$ cat config.mk
export PLATFORM = ihp-sg13g2
export DESIGN_NAME = branch_resolve_unit
export DESIGN_NICKNAME = d
export VERILOG_FILES = /design/src/rtl/branch_resolve_unit.sv
export SDC_FILE = /design/constraint.sdc
export NUM_CORES = 1
export LEC_CHECK = 0
export BUFFER_PORTS_ARGS = -buffer_cell sg13g2_buf_2
export CAP_MARGIN = 0
export CORE_MARGIN = 20
export CORE_UTILIZATION = 25
export CTS_CLUSTER_DIAMETER = 200
export CTS_CLUSTER_SIZE = 4
export DETAILED_ROUTE_END_ITERATION = 6
export PLACE_DENSITY = 0.52
export SLEW_MARGIN = 15
export SYNTH_ARGS = -nofsm -noshare
export SYNTH_HDL_FRONTEND = slang
export SYNTH_SLANG_ARGS = --single-unit
$ cat constraint.sdc
create_clock -name clk -period 6.6 [get_ports clk]
set_clock_uncertainty 0.2 [all_clocks]
set_input_delay 1.32 -clock clk [delete_from_list [all_inputs] [get_ports clk]]
set_output_delay 1.32 -clock clk [all_outputs]
set_load 0.01 [all_outputs]
$ cat src/rtl/branch_resolve_unit.sv
// Tracks BTB predictions from fetch until EX resolution, emits BTB updates and mispredict redirects.
// Optional performance counters are built only when BRU_PERF_CNT_EN is defined.
module branch_resolve_unit #(
  parameter int ADDR_WIDTH = 64,
  parameter int DEPTH      = 4,
  parameter int CNT_WIDTH  = 32
) (
  input  logic                  clk,
  input  logic                  reset,
  input  logic                  if_valid,
  output logic                  if_ready,
  input  logic [ADDR_WIDTH-1:0] if_pc,
  input  logic                  if_hit,
  input  logic [ADDR_WIDTH-1:0] if_pred_target,
  input  logic                  ex_valid,
  input  logic                  ex_is_branch,
  input  logic                  ex_taken,
  input  logic [ADDR_WIDTH-1:0] ex_target,
  output logic [ADDR_WIDTH-1:0] upd_pc,
  output logic                  upd_taken,
  output logic [ADDR_WIDTH-1:0] upd_target,
  output logic                  redirect_valid,
  output logic [ADDR_WIDTH-1:0] redirect_pc,
  output logic                  underflow_err,
  output logic [CNT_WIDTH-1:0]  perf_branches,
  output logic [CNT_WIDTH-1:0]  perf_mispredicts,
  output logic [CNT_WIDTH-1:0]  perf_btb_hits
);

  localparam int PTR_W = $clog2(DEPTH);
  localparam int CW    = PTR_W + 1;
  localparam logic [CW-1:0] DEPTH_C = CW'(DEPTH);

  typedef enum logic {RUN, FLUSH} state_t;

  state_t                state_reg;
  logic [PTR_W-1:0]      head_reg, tail_reg;
  logic [CW-1:0]         count_reg;
  logic [ADDR_WIDTH-1:0] pc_mem   [DEPTH];
  logic [ADDR_WIDTH-1:0] pred_mem [DEPTH];
  logic [DEPTH-1:0]      hit_mem;

  logic [ADDR_WIDTH-1:0] head_pc, head_pred, pred_next, actual_next;
  logic                  head_hit, resolved_taken, push, pop, mispredict;

  assign if_ready       = (state_reg == RUN) && (count_reg < DEPTH_C);
  assign head_pc        = pc_mem[head_reg];
  assign head_pred      = pred_mem[head_reg];
  assign head_hit       = hit_mem[head_reg];
  assign resolved_taken = ex_is_branch && ex_taken;
  assign pred_next      = head_hit ? head_pred : head_pc + ADDR_WIDTH'(4);
  assign actual_next    = resolved_taken ? ex_target : head_pc + ADDR_WIDTH'(4);
  assign push           = if_valid && if_ready;
  assign pop            = ex_valid && (count_reg != '0) && (state_reg == RUN);
  assign mispredict     = pop && (pred_next != actual_next);

  // Entry storage carries no reset; validity is tracked by count_reg alone.
  always_ff @(posedge clk) begin
    if (push && !mispredict) begin
      pc_mem[tail_reg]   <= if_pc;
      pred_mem[tail_reg] <= if_pred_target;
      hit_mem[tail_reg]  <= if_hit;
    end
  end

  always_ff @(posedge clk or posedge reset) begin
    if (reset) begin
      state_reg      <= RUN;
      head_reg       <= '0;
      tail_reg       <= '0;
      count_reg      <= '0;
      upd_pc         <= '0;
      upd_taken      <= 1'b0;
      upd_target     <= '0;
      redirect_valid <= 1'b0;
      redirect_pc    <= '0;
      underflow_err  <= 1'b0;
    end else begin
      upd_taken      <= 1'b0;
      redirect_valid <= 1'b0;
      case (state_reg)
        RUN: begin
          if (ex_valid && (count_reg == '0))
            underflow_err <= 1'b1;
          if (pop) begin
            upd_pc     <= head_pc;
            upd_target <= ex_target;
            upd_taken  <= resolved_taken;
          end
          if (mispredict) begin
            // Everything younger than the mispredicted head is wrong-path, including a same-cycle push.
            head_reg       <= '0;
            tail_reg       <= '0;
            count_reg      <= '0;
            redirect_pc    <= actual_next;
            redirect_valid <= 1'b1;
            state_reg      <= FLUSH;
          end else begin
            if (push) tail_reg <= tail_reg + PTR_W'(1);
            if (pop)  head_reg <= head_reg + PTR_W'(1);
            if (push && !pop)
              count_reg <= count_reg + CW'(1);
            else if (pop && !push)
              count_reg <= count_reg - CW'(1);
          end
        end
        default: state_reg <= RUN;
      endcase
    end
  end

`ifdef BRU_PERF_CNT_EN
  logic [CNT_WIDTH-1:0] branches_reg, mispredicts_reg, hits_reg;

  always_ff @(posedge clk or posedge reset) begin
    if (reset) begin
      branches_reg    <= '0;
      mispredicts_reg <= '0;
      hits_reg        <= '0;
    end else if (pop) begin
      if (ex_is_branch && (branches_reg != '1))
        branches_reg <= branches_reg + CNT_WIDTH'(1);
      if (mispredict && (mispredicts_reg != '1))
        mispredicts_reg <= mispredicts_reg + CNT_WIDTH'(1);
      if (head_hit && (hits_reg != '1))
        hits_reg <= hits_reg + CNT_WIDTH'(1);
    end
  end

  assign perf_branches    = branches_reg;
  assign perf_mispredicts = mispredicts_reg;
  assign perf_btb_hits    = hits_reg;
`else
  assign perf_branches    = '0;
  assign perf_mispredicts = '0;
  assign perf_btb_hits    = '0;
`endif

endmodule

==> results of run 1 <==
[per-stage QoR]
step | instances | setup WS (ns) | hold WS (ns)
CTS | 4336 | 0.651 | 0.0846
floorplan | 3786 | 1.45 | 0.0876
finish | 4336 | 0.630 | 0.0807
global route | 4336 | 0.230 | 0.0958
global placement | 4091 | 0.737 | 0.0723
detailed placement | 4091 | 0.689 | 0.0777
[layout make-up]
type                    count  area, um^2
clock buffers             241       10900
repair buffers            732        6290
clock inverters             4        25.4
tie cells                 612        4440
multi-input cells        1971       29600
inverters                  58         316
flip-flops and latches    718       35200
fillers                 18100      195000
[metal layers]
metal	up-vias	routed length (um)	GRT usage [%]
Metal5	-	1010	0.0849
Metal4	67	5900	0.200
Metal3	720	106000	14.8
Metal2	12900	95200	16.8
Metal1	13700	-	-
[worst max-delay path by stage]
| stage | start | endpoint | slack (ns) | cells past startpoint |
|---|---|---|---|---|
| global route | head_reg[0]$_DFFE_PP0P_ | pred_mem[1][52]$_DFFE_PP_ | 0.23 | 19 |
| finish | head_reg[0]$_DFFE_PP0P_ | pred_mem[1][16]$_DFFE_PP_ | 0.63 | 19 |
| floorplan | reset | count_reg[0]$_DFFE_PP0P_ | 1.45 | 1 |
| CTS | head_reg[0]$_DFFE_PP0P_ | pred_mem[1][24]$_DFFE_PP_ | 0.65 | 19 |
| detailed placement | head_reg[0]$_DFFE_PP0P_ | pred_mem[1][16]$_DFFE_PP_ | 0.69 | 19 |
| global placement | head_reg[0]$_DFFE_PP0P_ | pred_mem[1][24]$_DFFE_PP_ | 0.74 | 19 |
[synth_stat cells]
| master | instances | share of area, % |
|---|---|---|
| and4_1 | 14 | 0.29 |
| a221oi_1 | 18 | 0.37 |
| nand2_1 | 175 | 1.8 |
| buf_8 | 40 | 1.3 |
| a21oi_2 | 4 | 0.082 |
| nand3_1 | 58 | 0.74 |
| tiehi | 1 | 0.010 |
| nor2_2 | 2 | 0.031 |
| or4_1 | 17 | 0.35 |
| nand3b_1 | 12 | 0.21 |
| o21ai_1 | 140 | 1.8 |
| nor3_1 | 54 | 0.69 |
| nand2b_1 | 39 | 0.50 |
| buf_4 | 36 | 0.73 |
| or2_1 | 12 | 0.15 |
| nand2_2 | 2 | 0.031 |
| and2_1 | 30 | 0.38 |
| a21o_1 | 15 | 0.27 |
| buf_1 | 226 | 2.3 |
| mux2_1 | 714 | 18 |
| xnor2_1 | 113 | 2.3 |
| mux4_1 | 129 | 6.9 |
| nand4_1 | 83 | 1.3 |
| inv_1 | 58 | 0.44 |
| and3_1 | 21 | 0.37 |
| nor4_1 | 43 | 0.66 |
| tielo | 1 | 0.010 |
| buf_2 | 74 | 0.94 |
| nor4_2 | 13 | 0.40 |
| nor2b_1 | 17 | 0.22 |
| nor2_1 | 75 | 0.76 |
| or3_1 | 8 | 0.14 |
| buf_16 | 51 | 3.2 |
| dfrbpq_1 | 718 | 49 |
| nor3_2 | 3 | 0.069 |
| xor2_1 | 67 | 1.4 |
| a22oi_1 | 32 | 0.49 |
| a21oi_1 | 61 | 0.78 |
[worst reg2reg max path: cells and delay by family (launching register included)]
kind / cells / stage delay (ns)
muxes: 3 / 0.80
buffers and inverters: 7 / 2.10
AOI/OAI and AO/OA: 2 / 0.61
and+or+nand+nor: 7 / 1.86
DFF: 1 / 0.29
[cells by family after synthesis]
family | share of synthesized area (%)
xor+xnor | 3.67
buf+inv | 9.00
flops | 49.4
compound gates | 3.76
other cells | 0.0204
mux | 25.1
simple gates | 9.04
[where the power goes]
part | switching, mW | internal [mW]
sequential | 0.801 | 8.90
combinational | 3.14 | 2.91
clock | 1.92 | 5.29
total | 5.86 | 17.1
==> impl_results.md, run 1 <==
* Status: complete, but fails checks
* Failing checks: fanout limit
* Crit-path slowest cell: nor4_1
* Worst VDD drop at 9.60 mV
* Largest registers: pc_mem (256), pred_mem (256)
* Proportion of layout cells with a drive suffix above 1 at 16.5%
* Finished Cell Area at 86800 um^2
* Max-slew headroom at 61.5%
* Maximum clock rate at 168 MHz
* Delay of the slowest cell on the worst path at 0.64 ns
* First-pass GRT wire length at 280000 um
* Pwr Density at 265 nW/um^2
* Netlist cell types at 38
* Drt wl/cell at 48.1 um
* Port-buffer cells at 394
* Initial antenna violation count at 23
* Crit share post-route at 90.5%
* Root Buffer: buf_16
* Max FO, Critical Path at 8
* Tot Pwr at 23.0 mW
* Clk slew on worst S/H paths at 0.02 ns
* Max-cap viol count at 0
* Hold wc startpoint: underflow_err$_DFFE_PP0P_
* Row Count at 140
* Vias/cell at 6.33
* Iteration-0 DRC Markers at 1673
* LEAKAGE at 12900 nW
* # diodes at 0
* R2R setup slack at 0.63 ns
* R2R depth at 19
* Synth Cell Area at 71200 um^2
* Unrepaired setup endpoints after global routing: false
* Critical R2R Launch: head_reg[0]$_DFFE_PP0P_
* Die width at 574 um
* Total Negative Setup Slacks at 0 ns
* Fin crit period at 5.97 ns
* Synthesized instance count at 3176
* Yosys warns at 1
* Gr ovfl total at 0
* Routability cong. at 0.537
* WHS Path Cells at 1
* Total track usage at 7.94%
* Max-slew violations at 0
* Max-fanout violation count at 1
* Largest net degree at the start of global routing at 17
* DR pass1 iterations at 5
* Die Area at 329000 um^2
* CTS buffer count at 230
* Yosys reg bits at 718
* WP buf/inv at 7
* Sequential area share after synthesis at 49.4%
* Setup Crit Path Kind: reg -> reg
* CTS max path bufs at 4
* Commonest non-fill, non-tap cell in the layout: dfrbpq_1
* H-tree depth at 5
* Worst Hold Class: reg -> reg
* Crit. End Element: flop
* DRT Wirelength at 209000 um
* RR Endpoint: pred_mem[1][16]$_DFFE_PP_
* Arrival time worst endpoint at 6.08 ns
* P&R area growth vs syn at 21.9%
* Average size of a mapped cell at 22.4 um^2
* Fin util at 30.8%
* Vias in the first global route at 29400
* Initial Utilization at 25.2%
* Commonest non-fill, non-tap cells in the layout: dfrbpq_1 (718), mux2_1 (714), tiehi (516), buf_2 (432), buf_1 (283)
* CTS Sinks at 718
* Total number of vias at 27400
* Chip height at 574 um
* Worst Tran Pin Value at 0.966 ns
* Delay-heaviest family, CP: buffers and inverters
* Startpoint types: flop
* Dpl hpwl at 174000 um
* Core area at 282000 um^2
* Hold_buf cts at 0
* Worst Hold Path EP: underflow_err$_DFFE_PP0P_
* Number of nets with antenna violations after routing at 0
* Post-CTS Setup Inserts at 0
* DRC Markers at 0
* Tapcells inserted at 0
* I/O pin cnt at 491
* Setup Viol. Count Final at 0
* Final Hold Vio Count at 0
* Placed cell area at 75800 um^2
* Critical path data required time at 6.71 ns
* Total Nets Final at 4522
* CTS tree: done
* Latest clock arrival within the worst-skew pair at 0.43 ns
* Post-CTS sizing at 0
* CP Cell Sequence: buf_2, buf_1, buf_1, mux4_1, nand4_1, or4_1, nor4_1, buf_1, mux2_1, nand4_1, nand4_1, nand4_1, a221oi_1, nand4_1, buf_1, a21oi_2, buf_1, buf_2, mux2_1
Note: power is estimated with default switching activity, not from simulation.
==> run 2, diff against run 1 <==
--- a/config.mk
+++ b/config.mk
@@ -7,12 +7,14 @@
 export LEC_CHECK = 0
 export BUFFER_PORTS_ARGS = -buffer_cell sg13g2_buf_2
 export CAP_MARGIN = 0
+export CELL_PAD_IN_SITES_DETAIL_PLACEMENT = 1
+export CELL_PAD_IN_SITES_GLOBAL_PLACEMENT = 1
 export CORE_MARGIN = 20
 export CORE_UTILIZATION = 25
 export CTS_CLUSTER_DIAMETER = 200
 export CTS_CLUSTER_SIZE = 4
 export DETAILED_ROUTE_END_ITERATION = 6
-export PLACE_DENSITY = 0.52
+export PLACE_DENSITY = 0.57
 export SLEW_MARGIN = 15
 export SYNTH_ARGS = -nofsm -noshare
 export SYNTH_HDL_FRONTEND = slang
==> impl_results.md, run 2 (synthesis results as in run 1) <==
* Status: complete, but fails checks
* Failing checks: fanout limit
* Max FO, Critical Path at 8 (unchanged)
* CTS Sinks at 718 (unchanged)
* Setup Viol. Count Final at 0 (unchanged)
* CTS max path bufs at 4 (unchanged)
* Initial antenna violation count at 16 (-30%)
* Commonest non-fill, non-tap cells in the layout: dfrbpq_1 (718), mux2_1 (714), tiehi (516), buf_2 (438), buf_1 (276)
* Latest clock arrival within the worst-skew pair at 0.45 ns (+0.02 ns)
* Max-fanout violation count at 1 (unchanged)
* Critical path data required time at 6.69 ns (-0.02 ns)
* Crit. End Element: flop
* Die Area at 329000 um^2 (unchanged)
* Worst Tran Pin Value at 0.890 ns (-0.0765 ns)
* Fin crit period at 5.84 ns (-0.132 ns)
* Commonest non-fill, non-tap cell in the layout: dfrbpq_1
* WL Metal2 at 99800 um (+4.8%)
* P&R area growth vs syn at 22.2%
* Maximum clock rate at 171 MHz (+2.3%)
* Vias in the first global route at 30100 (+2.4%)
* Post-CTS sizing at 0 (unchanged)
* Gr ovfl total at 0 (unchanged)
* Max-slew headroom at 64.5% (+3.1 points)
* Final Hold Vio Count at 0 (unchanged)
* Routability cong. at 0.501 (-6.7%)
* Arrival time worst endpoint at 5.93 ns (-0.15 ns)
* Max-slew violations at 0 (unchanged)
* Worst VDD drop at 4.04 mV (-58%)
* Worst path most repeated cell: nand4_1
* Largest net degree at the start of global routing at 17 (unchanged)
* Unrepaired setup endpoints after global routing: false
* I/O pin cnt at 491 (unchanged)
* Tapcells inserted at 0 (unchanged)
* CTS tree: done
* Metal3 WL at 108000 um (+1.8%)
* Total track usage at 8.12% (+0.18 points)
* Delay of the slowest cell on the worst path at 0.65 ns (about the same)
* Setup Crit Path Kind: reg -> reg
* Initial Utilization at 25.2% (unchanged)
* Hold_buf cts at 0 (unchanged)
* Crit-path slowest cell: nand4_1
* Drt wl/cell at 48.9 um (+1.6%)
* Worst Hold Class: reg -> reg
* Max-cap viol count at 0 (unchanged)
* # diodes at 0 (unchanged)
* Total Negative Setup Slacks at 0 ns (unchanged)
* Largest registers: pc_mem (256), pred_mem (256)
* Dpl hpwl at 176000 um (+1.5%)
* Clk slew on worst S/H paths at 0.02 ns (about the same)
* CP Cell Sequence: buf_1, mux4_1, nand4_1, nor4_1, buf_1, buf_1, nand4_1, nor3_2, nand4_1, nand4_1, nand4_1, a221oi_1, nand4_1, buf_1, a21oi_2, buf_8, buf_2, buf_2, mux2_1
* R2R setup slack at 0.76 ns (+0.13 ns)
* Total number of vias at 27400 (-0.22%)
* LEAKAGE at 12500 nW (-2.6%)
* Routed wl Metal4 at 3930 um (-33%)
* CTS buffer count at 230 (unchanged)
* H-tree depth at 5 (unchanged)
* Crit share post-route at 88.5% (-2.0 points)
* Number of nets with antenna violations after routing at 0 (unchanged)
* Core area at 282000 um^2 (unchanged)
* DR pass1 iterations at 4 (-1)
* Startpoint types: flop
* Vias/cell at 6.30 (-0.42%)
* Chip height at 574 um (unchanged)
* DRC Markers at 0 (unchanged)
* Iteration-0 DRC Markers at 1264 (-24%)
* Total Nets Final at 4531 (+0.20%)
* Worst hold slack at 0.0802 ns (-0.000504 ns)
* Proportion of layout cells with a drive suffix above 1 at 16.8% (+0.33 points)
* Post-CTS Setup Inserts at 0 (unchanged)
* Pwr Density at 265 nW/um^2 (about the same)
* Root Buffer: buf_16
* DRT Wirelength at 212000 um (+1.9%)
* Die width at 574 um (unchanged)
* First-pass GRT wire length at 288000 um (+2.8%)
* Row Count at 140 (unchanged)
* Port-buffer cells at 394 (unchanged)
[run 2: cell types whose count changed in the layout (fill, tap and decap cells not counted), sizes merged]
cell  delta
buf      +9
[run 2: worst paths after layout]
path | endpoint | depth (start not counted) | start
max | pc_mem[0][45]$_DFFE_PP_ | 19 | head_reg[0]$_DFFE_PP0P_
min | upd_target[28]$_DFFE_PP0P_ | 2 | upd_target[28]$_DFFE_PP0P_
max reg2reg | pc_mem[0][45]$_DFFE_PP_ | 19 | head_reg[0]$_DFFE_PP0P_
min reg2reg | upd_target[28]$_DFFE_PP0P_ | 2 | upd_target[28]$_DFFE_PP0P_
max in group asynchronous | redirect_pc[1]$_DFFE_PP0P_ | 7 | reset
min in group asynchronous | upd_target[49]$_DFFE_PP0P_ | 2 | reset
[run 2: where the power goes]
group | total [mW] | switching [mW] | internal (mW)
sequential | 9.68 | 0.783 | 8.89
combinational | 6.14 | 3.20 | 2.94
clock | 7.22 | 1.92 | 5.29
[run 2: cell type report]
class	count	area, um^2
Clock inverter	4	25.4
Fill cell	19200	195000
Multi-Input combinational cell	1971	29600
Timing Repair Buffer	741	6530
Inverter	58	316
Sequential cell	718	35200
Tie cell	612	4440
Clock buffer	241	10900
[run 2: per-layer routing]
layer	track usage [%]	part of all wire (%)	vias to the layer above
Metal5	0.0143	0.17	-
Metal4	0.0537	1.8	32
Metal3	15.1	51	458
Metal2	17.5	47	13200
Metal1	-	-	13700
[run 2: through the flow]
step	utilization [%]	setup slack, ns	instances	total power, mW	area, um^2
6_report	30.8	0.762	4345	23.0	87000
5_1_grt	30.8	0.341	4345	24.0	87000
4_1_cts	30.8	0.766	4345	23.1	87000
3_5_place_dp	27.0	0.826	4100	15.9	76100
3_3_place_gp	27.0	0.722	4100	15.8	76100
2_1_floorplan	-	1.45	3786	13.8	75600
[run 2: critical path, delay by kind of cell (launching register included)]
kind                   cells  cell delay (ns)
AND/OR/NAND/NOR            8             2.39
buffers and inverters      7             1.63
multiplexers               2             0.60
AO/OA/AOI/OAI              2             0.55
flip-flops                 1             0.31
